==> config.mk <==
export PLATFORM = ihp-sg13g2
export DESIGN_NAME = utx_arb_flat
export DESIGN_NICKNAME = d
export VERILOG_FILES = /design/src/rtl/utx_arb_if.sv /design/src/rtl/utx_arb.sv /design/src/flat_wrapper.sv
export SDC_FILE = /design/constraint.sdc
export NUM_CORES = 1
export LEC_CHECK = 0
export BUFFER_PORTS_ARGS = -buffer_cell sg13g2_buf_2
export CAP_MARGIN = 20
export CORE_MARGIN = 20
export CORE_UTILIZATION = 48
export DETAILED_ROUTE_END_ITERATION = 10
export GPL_TIMING_DRIVEN = 0
export PLACE_DENSITY = 0.78
export SETUP_SLACK_MARGIN = 0.15
export SYNTH_ARGS = -nofsm -noshare
export SYNTH_HDL_FRONTEND = slang
export SYNTH_SLANG_ARGS = --single-unit
==> constraint.sdc <==
create_clock -name clk_sys -period 1.4 [get_ports clk_sys]
set_input_delay 0.42 -clock clk_sys [delete_from_list [all_inputs] [get_ports clk_sys]]
set_output_delay 0.42 -clock clk_sys [all_outputs]
set_load 0.1 [all_outputs]
==> src/rtl/utx_arb_if.sv <==
// Requester/PHY-side bundle for utx_arb: byte lanes with req/ack, and the PHY tx strobe.
// master: requesters side (drives req/data); slave: the arbiter.
interface utx_arb_if #(
  parameter int unsigned NREQ = 4,
  parameter int unsigned IW   = 2
);
  logic [NREQ-1:0]   req;
  logic [NREQ*8-1:0] data;
  logic [NREQ-1:0]   ack;
  logic [7:0]        tx_data;
  logic              tx_vld;
  logic              busy;
  logic [IW-1:0]     grant_idx;
  logic [15:0]       tx_cnt;

  modport master (
    output req, data,
    input  ack, tx_data, tx_vld, busy, grant_idx, tx_cnt
  );

  modport slave (
    input  req, data,
    output ack, tx_data, tx_vld, busy, grant_idx, tx_cnt
  );
endinterface

==> src/rtl/utx_arb.sv <==
// utx_arb: round-robin arbiter sharing one UART TX PHY between NREQ byte sources.
// One byte per grant, then a FRAME_US pluse_us hold-off so a PHY frame is never cut short.
// Optional build macro UTX_ARB_HIPRI_EN: lane 0 pre-empts the rotation; lanes 1..NREQ-1
// rotate among themselves. Lane 0 cannot take two consecutive slots while another lane waits.
module utx_arb #(
  parameter int unsigned NREQ     = 4,
  parameter int unsigned FRAME_US = 100,
  parameter int unsigned IW       = 2
) (
  input  logic         clk_sys,
  input  logic         rst,
  input  logic         pluse_us,
  utx_arb_if.slave     bus
);

  localparam int unsigned CW = $clog2(FRAME_US);

  localparam logic [0:0] ST_IDLE = 1'b0;
  localparam logic [0:0] ST_WAIT = 1'b1;

  logic [0:0]      state_q, state_d;
  logic [CW-1:0]   cnt_q, cnt_d;
  logic [NREQ-1:0] ack_q, ack_d;
  logic            tx_vld_q, tx_vld_d;
  logic [7:0]      tx_data_q, tx_data_d;
  logic            busy_q, busy_d;
  logic [IW-1:0]   grant_idx_q, grant_idx_d;
  logic [15:0]     tx_cnt_q, tx_cnt_d;
`ifdef UTX_ARB_HIPRI_EN
  logic [IW-1:0]   rr_q, rr_d;
`endif

  logic [7:0]      lane_c [NREQ];
  logic [IW-1:0]   pick_c;
  logic            pick_vld_c;

  // Unpack the flattened byte lanes
  for (genvar g = 0; g < NREQ; g++) begin : g_lane
    assign lane_c[g] = bus.data[g*8 +: 8];
  end

`ifdef UTX_ARB_HIPRI_EN
  // Lane 0 first unless it took the previous slot; otherwise rotate over lanes 1..NREQ-1
  always_comb begin
    logic [IW-1:0] idx;
    logic          rr_vld;
    logic [IW-1:0] rr_pick;
    idx        = '0;
    rr_vld     = 1'b0;
    rr_pick    = '0;
    pick_c     = '0;
    pick_vld_c = 1'b0;
    for (int unsigned k = 1; k < NREQ; k++) begin
      idx = IW'(32'd1 + ((32'(rr_q) - 32'd1 + k) % (NREQ - 32'd1)));
      if (!rr_vld && bus.req[idx]) begin
        rr_pick = idx;
        rr_vld  = 1'b1;
      end
    end
    if (bus.req[0] && (grant_idx_q != '0 || !rr_vld)) begin
      pick_c     = '0;
      pick_vld_c = 1'b1;
    end else if (rr_vld) begin
      pick_c     = rr_pick;
      pick_vld_c = 1'b1;
    end
  end
`else
  // First requesting lane scanning grant_idx+1, +2, ... modulo NREQ
  always_comb begin
    logic [IW-1:0] idx;
    idx        = '0;
    pick_c     = '0;
    pick_vld_c = 1'b0;
    for (int unsigned k = 1; k <= NREQ; k++) begin
      idx = IW'((32'(grant_idx_q) + k) % NREQ);
      if (!pick_vld_c && bus.req[idx]) begin
        pick_c     = idx;
        pick_vld_c = 1'b1;
      end
    end
  end
`endif

  // Next-state and output logic
  always_comb begin
    state_d     = state_q;
    cnt_d       = cnt_q;
    ack_d       = ack_q;
    tx_vld_d    = tx_vld_q;
    tx_data_d   = tx_data_q;
    busy_d      = busy_q;
    grant_idx_d = grant_idx_q;
    tx_cnt_d    = tx_cnt_q;
`ifdef UTX_ARB_HIPRI_EN
    rr_d        = rr_q;
`endif
    case (state_q)
      ST_IDLE: begin
        if (pick_vld_c) begin
          state_d     = ST_WAIT;
          cnt_d       = '0;
          tx_vld_d    = 1'b1;
          tx_data_d   = lane_c[pick_c];
          ack_d       = NREQ'(1) << pick_c;
          grant_idx_d = pick_c;
          tx_cnt_d    = tx_cnt_q + 16'd1;
          busy_d      = 1'b1;
`ifdef UTX_ARB_HIPRI_EN
          if (pick_c != '0) rr_d = pick_c;
`endif
        end
      end
      ST_WAIT: begin
        tx_vld_d = 1'b0;
        ack_d    = '0;
        if (pluse_us) begin
          if (cnt_q == CW'(FRAME_US - 1)) begin
            cnt_d   = '0;
            busy_d  = 1'b0;
            state_d = ST_IDLE;
          end else begin
            cnt_d = cnt_q + CW'(1);
          end
        end
      end
      default: state_d = ST_IDLE;
    endcase
  end

  // State and output registers; reset overrides everything, including mid-frame
  always_ff @(posedge clk_sys) begin
    if (rst) begin
      state_q     <= ST_IDLE;
      cnt_q       <= '0;
      ack_q       <= '0;
      tx_vld_q    <= 1'b0;
      tx_data_q   <= 8'h00;
      busy_q      <= 1'b0;
      grant_idx_q <= IW'(NREQ - 1);
      tx_cnt_q    <= 16'h0000;
`ifdef UTX_ARB_HIPRI_EN
      rr_q        <= IW'(NREQ - 1);
`endif
    end else begin
      state_q     <= state_d;
      cnt_q       <= cnt_d;
      ack_q       <= ack_d;
      tx_vld_q    <= tx_vld_d;
      tx_data_q   <= tx_data_d;
      busy_q      <= busy_d;
      grant_idx_q <= grant_idx_d;
      tx_cnt_q    <= tx_cnt_d;
`ifdef UTX_ARB_HIPRI_EN
      rr_q        <= rr_d;
`endif
    end
  end

  assign bus.ack       = ack_q;
  assign bus.tx_vld    = tx_vld_q;
  assign bus.tx_data   = tx_data_q;
  assign bus.busy      = busy_q;
  assign bus.grant_idx = grant_idx_q;
  assign bus.tx_cnt    = tx_cnt_q;

endmodule

==> src/flat_wrapper.sv <==
// flat-port wrapper written by rule: the top's interface ports become plain ports
module utx_arb_flat 
#(
  parameter int unsigned NREQ     = 4,
  parameter int unsigned FRAME_US = 100,
  parameter int unsigned IW       = 2
)
  (clk_sys, rst, pluse_us, bus_req, bus_data, bus_ack, bus_tx_data, bus_tx_vld, bus_busy, bus_grant_idx, bus_tx_cnt);
  utx_arb_if #(.NREQ(NREQ), .IW(IW)) bus_i ();
  input  logic clk_sys;
  input  logic rst;
  input  logic pluse_us;
  input wire logic [$bits(bus_i.req)-1:0] bus_req;
  input wire logic [$bits(bus_i.data)-1:0] bus_data;
  output wire logic [$bits(bus_i.ack)-1:0] bus_ack;
  output wire logic [$bits(bus_i.tx_data)-1:0] bus_tx_data;
  output wire logic [$bits(bus_i.tx_vld)-1:0] bus_tx_vld;
  output wire logic [$bits(bus_i.busy)-1:0] bus_busy;
  output wire logic [$bits(bus_i.grant_idx)-1:0] bus_grant_idx;
  output wire logic [$bits(bus_i.tx_cnt)-1:0] bus_tx_cnt;
  assign bus_i.req = bus_req;
  assign bus_i.data = bus_data;
  assign bus_ack = bus_i.ack;
  assign bus_tx_data = bus_i.tx_data;
  assign bus_tx_vld = bus_i.tx_vld;
  assign bus_busy = bus_i.busy;
  assign bus_grant_idx = bus_i.grant_idx;
  assign bus_tx_cnt = bus_i.tx_cnt;
  utx_arb #(.NREQ(NREQ), .FRAME_US(FRAME_US), .IW(IW)) u_core (.clk_sys(clk_sys), .rst(rst), .pluse_us(pluse_us), .bus(bus_i));
endmodule
==> results of run 1 <==
[worst max-delay path, cell delays in order]
cell and delay (ps):
sg13g2_buf_16 50, sg13g2_nor4_2 50, sg13g2_buf_2 90, sg13g2_buf_2 80, sg13g2_nor4_2 170, sg13g2_nand4_1 190, sg13g2_buf_1 120, sg13g2_xnor2_1 100
sg13g2_nor2_1 50
[registers in the layout, indices dropped and copies added (netlist names)]
| register | cells |
|---|---|
| u_core.bus.tx_cnt | 16 |
| u_core.bus.tx_data | 8 |
| u_core.cnt_q | 7 |
| u_core.bus.ack | 4 |
| u_core.bus.grant_idx | 2 |
| u_core.bus.busy | 1 |
| u_core.bus.tx_vld | 1 |
| u_core.state_q | 1 |
[cells in the mapped netlist (all sizes together)]
cell    number  share of area
or2          6          0.014
nor4         2          0.011
or3          3         0.0096
and4         2         0.0082
mux4         8          0.077
inv         16          0.022
tiehi        1         0.0018
nand3       12          0.027
nor2b        2         0.0046
and2         4         0.0092
xnor2        9          0.033
a21oi       12          0.027
o21ai        5          0.011
or4          1         0.0037
nand4        3         0.0082
nand2b       4         0.0092
buf         10          0.030
nor2        25          0.048
dfrbpq      40           0.49
and3         1         0.0032
nand3b       2         0.0064
a21o         9          0.029
mux2         2         0.0092
nand2       14          0.026
xor2        10          0.037
nor3        17          0.041
[path summary, 6_finish.rpt]
| path | startpoint | to | slack, ps | cells past startpoint |
|---|---|---|---|---|
| worst min register to register | u_core.bus.ack[0]$_SDFFE_PP0P_ | u_core.bus.ack[0]$_SDFFE_PP0P_ | 300 | 2 |
| worst max register to register | u_core.bus.tx_cnt[3]$_SDFFE_PP0P_ | u_core.bus.tx_cnt[14]$_SDFFE_PP0P_ | 210 | 6 |
| worst max-delay path | bus_req[2] | u_core.bus.tx_cnt[14]$_SDFFE_PP0P_ | 190 | 9 |
| worst min-delay path | u_core.bus.ack[0]$_SDFFE_PP0P_ | u_core.bus.ack[0]$_SDFFE_PP0P_ | 300 | 2 |
[where the power goes]
| group | switching [uW] | internal, uW |
|---|---|---|
| Combinational | 283 | 207 |
| Clock | 267 | 292 |
| Sequential | 22.3 | 1600 |
[stage by stage]
| step | std cells | setup TNS (ps) | instance area, um^2 |
|---|---|---|---|
| after global routing | 363 | 0 | 5436 |
| after detailed placement | 336 | -4715 | 4986 |
| after floorplan | 259 | 0 | 4300 |
| after CTS | 357 | 0 | 5218 |
| final | 363 | 0 | 5436 |
| after global placement | 329 | -1624 | 4935 |
[metal layers]
layer | GRT usage | vias up | wire, um
Metal1 | - | 1026 | -
Metal2 | 0.1698 | 801 | 4603
Metal3 | 0.1067 | 28 | 3601
Metal4 | 0 | 0 | 83
Metal5 | 0 | - | 0
[layout make-up]
class	count	area, um^2	share of cell area
plain buffers	10	150.6	0.02770
multi-input cells	153	1804	0.3318
clock buffers	16	181.4	0.03338
tie cells	40	290.3	0.05340
repair buffers	88	939.9	0.1729
flip-flops and latches	40	1983	0.3648
inverters	16	87.09	0.01602
[cell usage in the layout (no fill, tap or decap)]
| cell type | Yosys | final |
|---|---|---|
| sg13g2_and4_2 | 2 | 2 |
| sg13g2_buf_2 | 4 | 72 |
| sg13g2_o21ai_1 | 5 | 5 |
| sg13g2_mux4_1 | 8 | 8 |
| sg13g2_nor4_2 | 2 | 2 |
| sg13g2_and2_1 | 4 | 4 |
| sg13g2_buf_8 | 2 | 5 |
| sg13g2_xor2_1 | 10 | 10 |
| sg13g2_mux2_1 | 2 | 1 |
| sg13g2_nand3b_1 | 2 | 2 |
| sg13g2_nor2b_2 | 0 | 1 |
| sg13g2_nand3_1 | 12 | 12 |
| sg13g2_nor2_1 | 23 | 23 |
| sg13g2_a21oi_1 | 12 | 12 |
| sg13g2_and3_1 | 1 | 1 |
| sg13g2_mux2_2 | 0 | 1 |
| sg13g2_buf_1 | 3 | 22 |
| sg13g2_dfrbpq_2 | 0 | 13 |
| sg13g2_nand2b_1 | 4 | 4 |
| sg13g2_inv_1 | 16 | 16 |
| sg13g2_or3_1 | 3 | 3 |
| sg13g2_or2_1 | 6 | 6 |
| sg13g2_nor3_2 | 1 | 2 |
| sg13g2_buf_4 | 1 | 11 |
| sg13g2_nand2_1 | 14 | 14 |
| sg13g2_nor3_1 | 16 | 15 |
| sg13g2_a21o_1 | 9 | 9 |
| sg13g2_nand4_1 | 3 | 3 |
| sg13g2_nor2_2 | 2 | 2 |
| sg13g2_nor2b_1 | 2 | 1 |
| sg13g2_xnor2_1 | 9 | 9 |
| sg13g2_tiehi | 1 | 40 |
| sg13g2_or4_1 | 1 | 1 |
| sg13g2_dfrbpq_1 | 40 | 27 |
| sg13g2_buf_16 | 0 | 4 |
[kinds of logic after synthesis]
family / Yosys count / synth area share
buffers and inverters: 26 / 0.05217
flip-flops: 40 / 0.4943
XOR/XNOR: 19 / 0.06957
multiplexers: 10 / 0.08604
AND/OR/NAND/NOR: 98 / 0.2284
AO/OA/AOI/OAI: 26 / 0.06773
other: 1 / 0.001831
[repair_timing]
action                     4_1_cts  5_1_grt
setup endpoints to repair       23       17
setup buffers                    5        6
resized for setup                4       17
pin swaps                        2        5
==> impl_summary.log, run 1 <==
[metrics] outcome: finished, final reports clean
[metrics] count of vias placed by the detailed router: 1855
[metrics] clock period minus worst slack: roughly 1200 ps
[metrics] final critical-path share of the clock period: 0.8651
[metrics] sum of internal, switching and leakage power: roughly 2700 uW
[metrics] overall die width: around 130 um
[metrics] Max Root-Sink Buffers: 2
[metrics] Critical Path Fanout Max: 4
[metrics] effective utilization at floorplan: 0.5026
[metrics] count of final max-slew check failures: 0
[metrics] count of hold-fix buffers inserted at cts: 0
[metrics] startpoint type of the worst setup path: input pin
[metrics] mapped cell area: ~4000 um^2
[metrics] power density of the placed cells: around 500 nW/um^2
[metrics] sequential cell area fraction in the yosys report: 0.4943
[metrics] Max Freq: about 830 MHz
[metrics] highest ir drop seen on vdd: between 3000 and 4000 uV
[metrics] normalized max-slew margin: 0.9077
[metrics] number of tap cells added at floorplan: 0
[metrics] H-tree levels: 3
[metrics] Crit Path Class: in2reg
[metrics] total core area: roughly 7900 um^2
[metrics] Root Buffer: sg13g2_buf_4
[metrics] final count of negative-setup-slack endpoints: 0
[metrics] DRT Wirelength: 8.288 mm
[metrics] Placer Congestion: about 0.57
[metrics] initial antenna violation count: 0
[metrics] n_diodes: 0
[metrics] post-route core utilization: 0.6892
[metrics] half-perimeter wire length after detailed placement: roughly 6.5 mm
[metrics] first-pass detailed-route iteration total: 4
[metrics] GRT Util Overall: 0.06714
[metrics] Site Rows: 23
[metrics] clock insertion delay at the later pin of the skew report: between 200 and 250 ps
[metrics] setup repair after global routing missed its margin: yes
[metrics] number of instances in the synthesized netlist: 220
[metrics] yosys synthesis warning count: 1
[metrics] leakage power summed over all cells: 0.1869 uW
[metrics] register bit total from synthesis: 40
[metrics] clock sink count: 40
[metrics] clock tree from TritonCTS: built
[metrics] Worst Hold Slack: approximately 300 ps
[metrics] IO Pins: between 70 and 80
[metrics] final routed DRC violation total: 0
[metrics] actual transition at the worst max-transition pin: around 230 ps
[metrics] WL/cell: around 23 um
[metrics] cts bufs inserted: 9
[metrics] vias per cell: roughly 5.1
[metrics] wire length of the first global-routing pass: 12.79 mm
[metrics] mean cell area of the mapped netlist: between 15 and 20 um^2
[metrics] number of distinct library cell variants in the gate-level netlist after synthesis: 31
[metrics] worst clock skew: between 4 and 5 ps
[metrics] critical path endpoint category: register
[metrics] number of global-route vias before repair: 1971
[metrics] GR Overflow Total: 0
[metrics] Area Growth Syn to Fin: 37.12%
[metrics] fraction of final layout cells sized beyond drive strength 1: 0.3168
[metrics] port bufs: 70
[metrics] Min-Delay Path Class: reg2reg
[metrics] Die Y: between 100 and 150 um
[metrics] data required time at the worst endpoint: roughly 1500 ps
[metrics] max capacitance violation total: 0
[metrics] DR iter-0 viols: a little under 80
[metrics] Fillers: around 380
[metrics] Post-DRT Antenna Nets: 0
[metrics] max-fanout violation count: 0
[metrics] slack of the critical path: 188.9 ps
[metrics] final-stage net count: roughly 400
[metrics] die footprint: 17130 um^2
[metrics] Hold Fails Final Rpt: 0
[metrics] clock-pin slew on the worst setup and hold paths: ~40 ps
[metrics] post-placement setup slack: -307.9 ps
[metrics] Worst Path Arrival: ~1300 ps
[metrics] maximum number of pins on one net before global-route repair: 9
(Power assumes the default switching activity.)
==> run 2, diff against run 1 <==
Settings changed: RECOVER_POWER set to 100.
==> run 2 against run 1 <==
  * Critical path type unchanged
  * Clock-buffer cell count unchanged
  * Largest cell class unchanged
  * Critical endpoint is now u_core.bus.tx_cnt[5]$_SDFFE_PP0P_
  * Sequential power about the same
  * First-iteration DRC count up 21%
==> impl_summary.log, run 2 (same netlist as run 1, synthesis figures left out) <==
[metrics] Critical Path Fanout Max: 8
[metrics] clock insertion delay at the later pin of the skew report: about 220 ps
[metrics] overall die width: 130.9 um
[metrics] critical path endpoint category: register
[metrics] final count of negative-setup-slack endpoints: 0
[metrics] max-fanout violation count: 0
[metrics] worst setup path startpoint: bus_req[2]
[metrics] final routed DRC violation total: 0
[metrics] wire length the detailed router placed on Metal2: 4.481 mm
[metrics] Placer Congestion: roughly 0.57
[metrics] Worst Reg-to-Reg Cells: 6
[metrics] most common cell after layout, fill and taps aside: sg13g2_buf_1
[metrics] Die Y: between 100 and 150 um
[metrics] outcome: finished, final reports clean
[metrics] Crit Path Class: in2reg
[metrics] Worst Path Arrival: between 1000 and 1500 ps
[metrics] cts bufs inserted: 9
[metrics] clock-pin slew on the worst setup and hold paths: 40 ps
[metrics] Min-Delay Path Class: reg2reg
[metrics] fraction of final layout cells sized beyond drive strength 1: 0.2011
[metrics] worst clock skew: around 5.2 ps
[metrics] top routing layer used: Metal4
[metrics] vias per cell: approximately 5.1
[metrics] first-pass detailed-route iteration total: 4
[metrics] n_diodes: 0
[metrics] max capacitance violation total: 0
[metrics] clock sink count: 40
[metrics] Metal4 Routed Length: 152 um
[metrics] IO Pins: 71
[metrics] final-stage net count: ~400
[metrics] count of hold-fix buffers inserted at cts: 0
[metrics] highest ir drop seen on vdd: 4072 uV
[metrics] worst hold path stage count: 2
[metrics] die footprint: 17130 um^2
[metrics] routed wl Metal3: approximately 3.6 mm
[metrics] H-tree levels: 3
[metrics] port bufs: 70
[metrics] data required time at the worst endpoint: ~1500 ps
[metrics] post-route core utilization: 0.6770
[metrics] maximum number of pins on one net before global-route repair: 9
[metrics] power density of the placed cells: approximately 500 nW/um^2
[metrics] DRT Wirelength: 8.204 mm
[metrics] number of global-route vias before repair: between 1500 and 2000
[metrics] Post-DRT Antenna Nets: 0
[metrics] DR iter-0 viols: 93
[metrics] Worst Hold Slack: 298.1 ps
[metrics] WL/cell: ~23 um
[metrics] Area Growth Syn to Fin: 34.69%
[metrics] setup repair after global routing missed its margin: yes
[metrics] total core area: roughly 7900 um^2
[metrics] half-perimeter wire length after detailed placement: between 6 and 7 mm
[metrics] Hold Fails Final Rpt: 0
[metrics] number of tap cells added at floorplan: 0
[metrics] initial antenna violation count: 0
[metrics] GR Overflow Total: 0
[metrics] clock tree from TritonCTS: built
[metrics] Root Buffer: sg13g2_buf_4
[metrics] actual transition at the worst max-transition pin: 456.6 ps
[metrics] launching point of the worst reg2reg path: u_core.bus.tx_cnt[3]$_SDFFE_PP0P_
[metrics] Max Freq: approximately 800 MHz
[metrics] normalized max-slew margin: 0.8179
[metrics] clock period minus worst slack: between 1000 and 1500 ps
[metrics] wire length of the first global-routing pass: about 13 mm
[metrics] final critical-path share of the clock period: 0.8915
[metrics] count of vias placed by the detailed router: approximately 1800
[metrics] Site Rows: 23
[metrics] startpoint type of the worst setup path: input pin
[metrics] effective utilization at floorplan: 0.5026
[metrics] Hold Path Origin: u_core.bus.ack[0]$_SDFFE_PP0P_
[metrics] total negative setup slack: 0 ps
[metrics] leading cell types in the layout, fill and taps excluded: sg13g2_buf_1, sg13g2_tiehi, sg13g2_buf_2
[metrics] flip-flop count of the largest register, all copies and words added: 16
[metrics] GRT Util Overall: 0.06714
[metrics] Max Root-Sink Buffers: 2
[metrics] count of final max-slew check failures: 0
[metrics] leakage power summed over all cells: about 0.19 uW
-- run 2: area by class of cell --
class	count	area, um^2
fillers	404	2547
flip-flops and latches	40	1983
multi-input cells	153	1780
repair buffers	88	870.9
tie cells	40	290.3
clock buffers	16	181.4
plain buffers	10	147.0
inverters	16	87.09
-- run 2: stage by stage --
stage | cell area [um^2] | power, uW | worst slack (ps) | cells
floorplan | 4300 | 1981 | 76.14 | 259
CTS | 5218 | 2659 | 147.4 | 357
global placement | 4935 | 2083 | -143.6 | 329
global route | 5340 | 2741 | 86.39 | 363
detailed placement | 4986 | 2097 | -307.9 | 336
finish | 5340 | 2655 | 151.8 | 363
-- run 2: final timing paths --
path / to / slack [ps]
min reg2reg: u_core.bus.ack[0]$_SDFFE_PP0P_ / 300
max: u_core.bus.tx_cnt[5]$_SDFFE_PP0P_ / 150
max reg2reg: u_core.bus.tx_cnt[14]$_SDFFE_PP0P_ / 220
min: u_core.bus.ack[0]$_SDFFE_PP0P_ / 300
-- run 2: metal layers --
metal | GRT usage | vias to the layer above
Metal5 | 0 | -
Metal4 | 0 | 0
Metal3 | 0.1067 | 29
Metal2 | 0.1698 | 788
Metal1 | - | 1027
-- run 2: power breakdown --
| part | internal [uW] | switching, uW |
|---|---|---|
| Sequential | 1600 | 21.7 |
| Combinational | 195 | 281 |
| Clock | 292 | 266 |
-- run 2: timing repair --
action	CTS	global route
pin swaps	2	5
resized for setup	4	17
setup endpoints to repair	23	17
setup buffers	5	6
-- run 2: worst max-delay path, cell delays in order --
cell,delay [ps]
sg13g2_buf_16,50
sg13g2_nor4_2,40
sg13g2_buf_1,100
sg13g2_buf_1,80
sg13g2_nor3_1,130
sg13g2_buf_1,190
sg13g2_nand4_1,160
sg13g2_xor2_1,120
sg13g2_nor2_1,60
==> run 3, diff against run 2 <==
Settings changed: CORE_MARGIN 20 to 24.
==> run 3 against run 2 <==
  * Die area up 13%
  * Power down 0.87%
  * Critical path depth fell by 2
  * Largest cell class unchanged
  * First-iteration DRC count increased by 53%
  * Cell area shrank 3.7%
  * Routed wire length is 0.38% lower
==> impl_summary.log, run 3 (same netlist as run 1, synthesis figures left out) <==
[metrics] number of tap cells added at floorplan: 0
[metrics] clock-pin slew on the worst setup and hold paths: ~40 ps
[metrics] highest ir drop seen on vdd: 4068 uV
[metrics] n_diodes: 0
[metrics] WL/cell: between 20 and 25 um
[metrics] normalized max-slew margin: 0.8216
[metrics] share of power burned in registers: 0.616
[metrics] clock period minus worst slack: between 1000 and 1500 ps
[metrics] clock insertion delay at the later pin of the skew report: roughly 230 ps
[metrics] fraction of final layout cells sized beyond drive strength 1: 0.2061
[metrics] count of vias placed by the detailed router: roughly 1800
[metrics] clock sink count: 40
[metrics] Net Sw Frac: 0.2159
[metrics] Hold Fails Final Rpt: 0
[metrics] outcome: finished, final reports clean
[metrics] number of global-route vias before repair: ~1900
[metrics] cells along the critical path: buf_2, nor4_2, buf_1, or2_1, buf_2, nor2_1, a21o_1
[metrics] initial antenna violation count: 0
[metrics] Max Freq: 797.2 MHz
[metrics] die footprint: just under 20000 um^2
[metrics] Min-Delay Path Class: reg2reg
[metrics] final count of negative-setup-slack endpoints: 0
[metrics] Critical-path top delay cell: sg13g2_nor2_1
[metrics] Post-DRT Antenna Nets: 0
[metrics] critical path's largest stage delay: 260 ps
[metrics] half-perimeter wire length after detailed placement: 6.591 mm
[metrics] Crit Path Class: in2reg
[metrics] Fillers: between 400 and 500
[metrics] data required time at the worst endpoint: roughly 1500 ps
[metrics] Root Buffer: sg13g2_buf_4
[metrics] sum of internal, switching and leakage power: between 2000 and 3000 uW
[metrics] WP buf/inv: 3
[metrics] wire length of the first global-routing pass: ~12 mm
[metrics] flip-flop count of the largest register, all copies and words added: 16
[metrics] final critical-path share of the clock period: 0.8960
[metrics] total negative setup slack: 0 ps
[metrics] Site Rows: 23
[metrics] Most common cell on crit path: sg13g2_buf_2
[metrics] IO Pins: 71
[metrics] Placer Congestion: between 0.5 and 0.6
[metrics] effective utilization at floorplan: 0.5026
[metrics] critical path endpoint category: register
[metrics] final routed DRC violation total: 0
[metrics] actual transition at the worst max-transition pin: approximately 450 ps
[metrics] overall die width: around 140 um
[metrics] vias per cell: between 5 and 6
[metrics] Worst Path Arrival: 1360 ps
[metrics] Area Growth Syn to Fin: 29.75%
[metrics] maximum number of pins on one net before global-route repair: 9
[metrics] GRT Util Overall: 0.05862
[metrics] final-stage net count: 393
[metrics] port bufs: 70
[metrics] first-pass detailed-route iteration total: 4
[metrics] startpoint type of the worst setup path: input pin
[metrics] fraction of power consumed by the clock network: 0.213
[metrics] internal power summed over all cells: a little over 2000 uW
[metrics] count of final max-slew check failures: 0
[metrics] Critical Path Fanout Max: 8
[metrics] Die Y: ~140 um
[metrics] CP delay by family, top: simple AND/OR/NAND/NOR gates
[metrics] max capacitance violation total: 0
[metrics] DR iter-0 viols: approximately 140
[metrics] net switching power: 568.2 uW
[metrics] total core area: 7887 um^2
[metrics] power density of the placed cells: between 500 and 600 nW/um^2
[metrics] most common cell after layout, fill and taps aside: sg13g2_buf_1
[metrics] Max Root-Sink Buffers: 2
[metrics] count of hold-fix buffers inserted at cts: 0
[metrics] leakage power summed over all cells: between 0.15 and 0.2 uW
[metrics] final instance count without filler cells: approximately 360
[metrics] GR Overflow Total: 0
[metrics] max-fanout violation count: 0
[metrics] combinational group share of total power: 0.172
[metrics] cts bufs inserted: 9
[metrics] instance count after placement with tap cells included: around 340
[metrics] setup repair after global routing missed its margin: yes
[metrics] instance area at placement: about 5000 um^2
[metrics] H-tree levels: 3
[metrics] Worst Hold Slack: 301.8 ps
[metrics] cell area after layout: slightly above 5000 um^2
[metrics] DRT Wirelength: 8.173 mm
[metrics] worst clock skew: between 5 and 6 ps
[metrics] leading cell types in the layout, fill and taps excluded: sg13g2_buf_1, sg13g2_buf_2, sg13g2_tiehi
[metrics] clock tree from TritonCTS: built
run 3: cell types whose count changed in the layout (fill, tap and decap cells not counted), sizes merged:
cell | previous run | this run
buf | 114 | 110
run 3: path summary, 6_finish.rpt:
kind                                                            from                            endpoint  slack, ps  cells past startpoint
worst max-delay path                                      bus_req[1]  u_core.bus.tx_data[6]$_SDFFE_PP0P_        150                      7
worst min-delay path                  u_core.bus.ack[3]$_SDFFE_PP0P_      u_core.bus.ack[3]$_SDFFE_PP0P_        300                      2
worst max register to register  u_core.bus.grant_idx[0]$_SDFFE_PP1P_  u_core.bus.tx_data[6]$_SDFFE_PP0P_        230                      8
worst min register to register        u_core.bus.ack[3]$_SDFFE_PP0P_      u_core.bus.ack[3]$_SDFFE_PP0P_        300                      2
run 3: layout make-up:
cell class | instances | area [um^2] | area share
inverter | 16 | 87.09 | 0.01693
tie | 40 | 290.3 | 0.05644
clock buffer | 16 | 181.4 | 0.03527
sequential | 40 | 1983 | 0.3855
multi-input combinational | 153 | 1789 | 0.3478
buffer | 10 | 116.1 | 0.02258
timing repair buffer | 84 | 696.7 | 0.1354
run 3: worst register-to-register path, stage delays in order, from the launching register on:
cell and delay [ps]:
sg13g2_dfrbpq_2 200, sg13g2_nand2b_1 100, sg13g2_a21o_1 130, sg13g2_nand3_1 50, sg13g2_buf_4 90, sg13g2_buf_8 70, sg13g2_buf_8 80, sg13g2_mux4_1 220
sg13g2_a21o_1 120
run 3: metrics by stage:
stage | utilization | setup slack [ps]
2_1_floorplan | - | 76.14
3_3_place_gp | 0.6257 | -145.6
3_5_place_dp | 0.6322 | -315.6
4_1_cts | 0.6600 | 151.9
5_1_grt | 0.6522 | 84.75
6_report | 0.6522 | 145.5
run 3: power groups by stage:
| stage | registers, uW | clock network, uW | logic [uW] |
|---|---|---|---|
| after CTS | 1620 | 577 | 468 |
| after global routing | 1620 | 631 | 482 |
| after global placement | 1640 | 0 | 446 |
| after floorplan | 1790 | 0 | 194 |
| after detailed placement | 1640 | 0 | 457 |
| final | 1620 | 560 | 452 |
run 3: layer usage:
layer,wire [um],GRT usage,share of wire
Metal4,130,0,0.016
Metal5,0,0,0
Metal3,3610,0.09243,0.44
Metal2,4431,0.1484,0.54
run 3: timing repair:
| action | in CTS | in global routing |
|---|---|---|
| pin swaps | 1 | 5 |
| endpoints found under the setup margin | 18 | 19 |
| resized for setup | 4 | 4 |
| setup buffers | 2 | 5 |
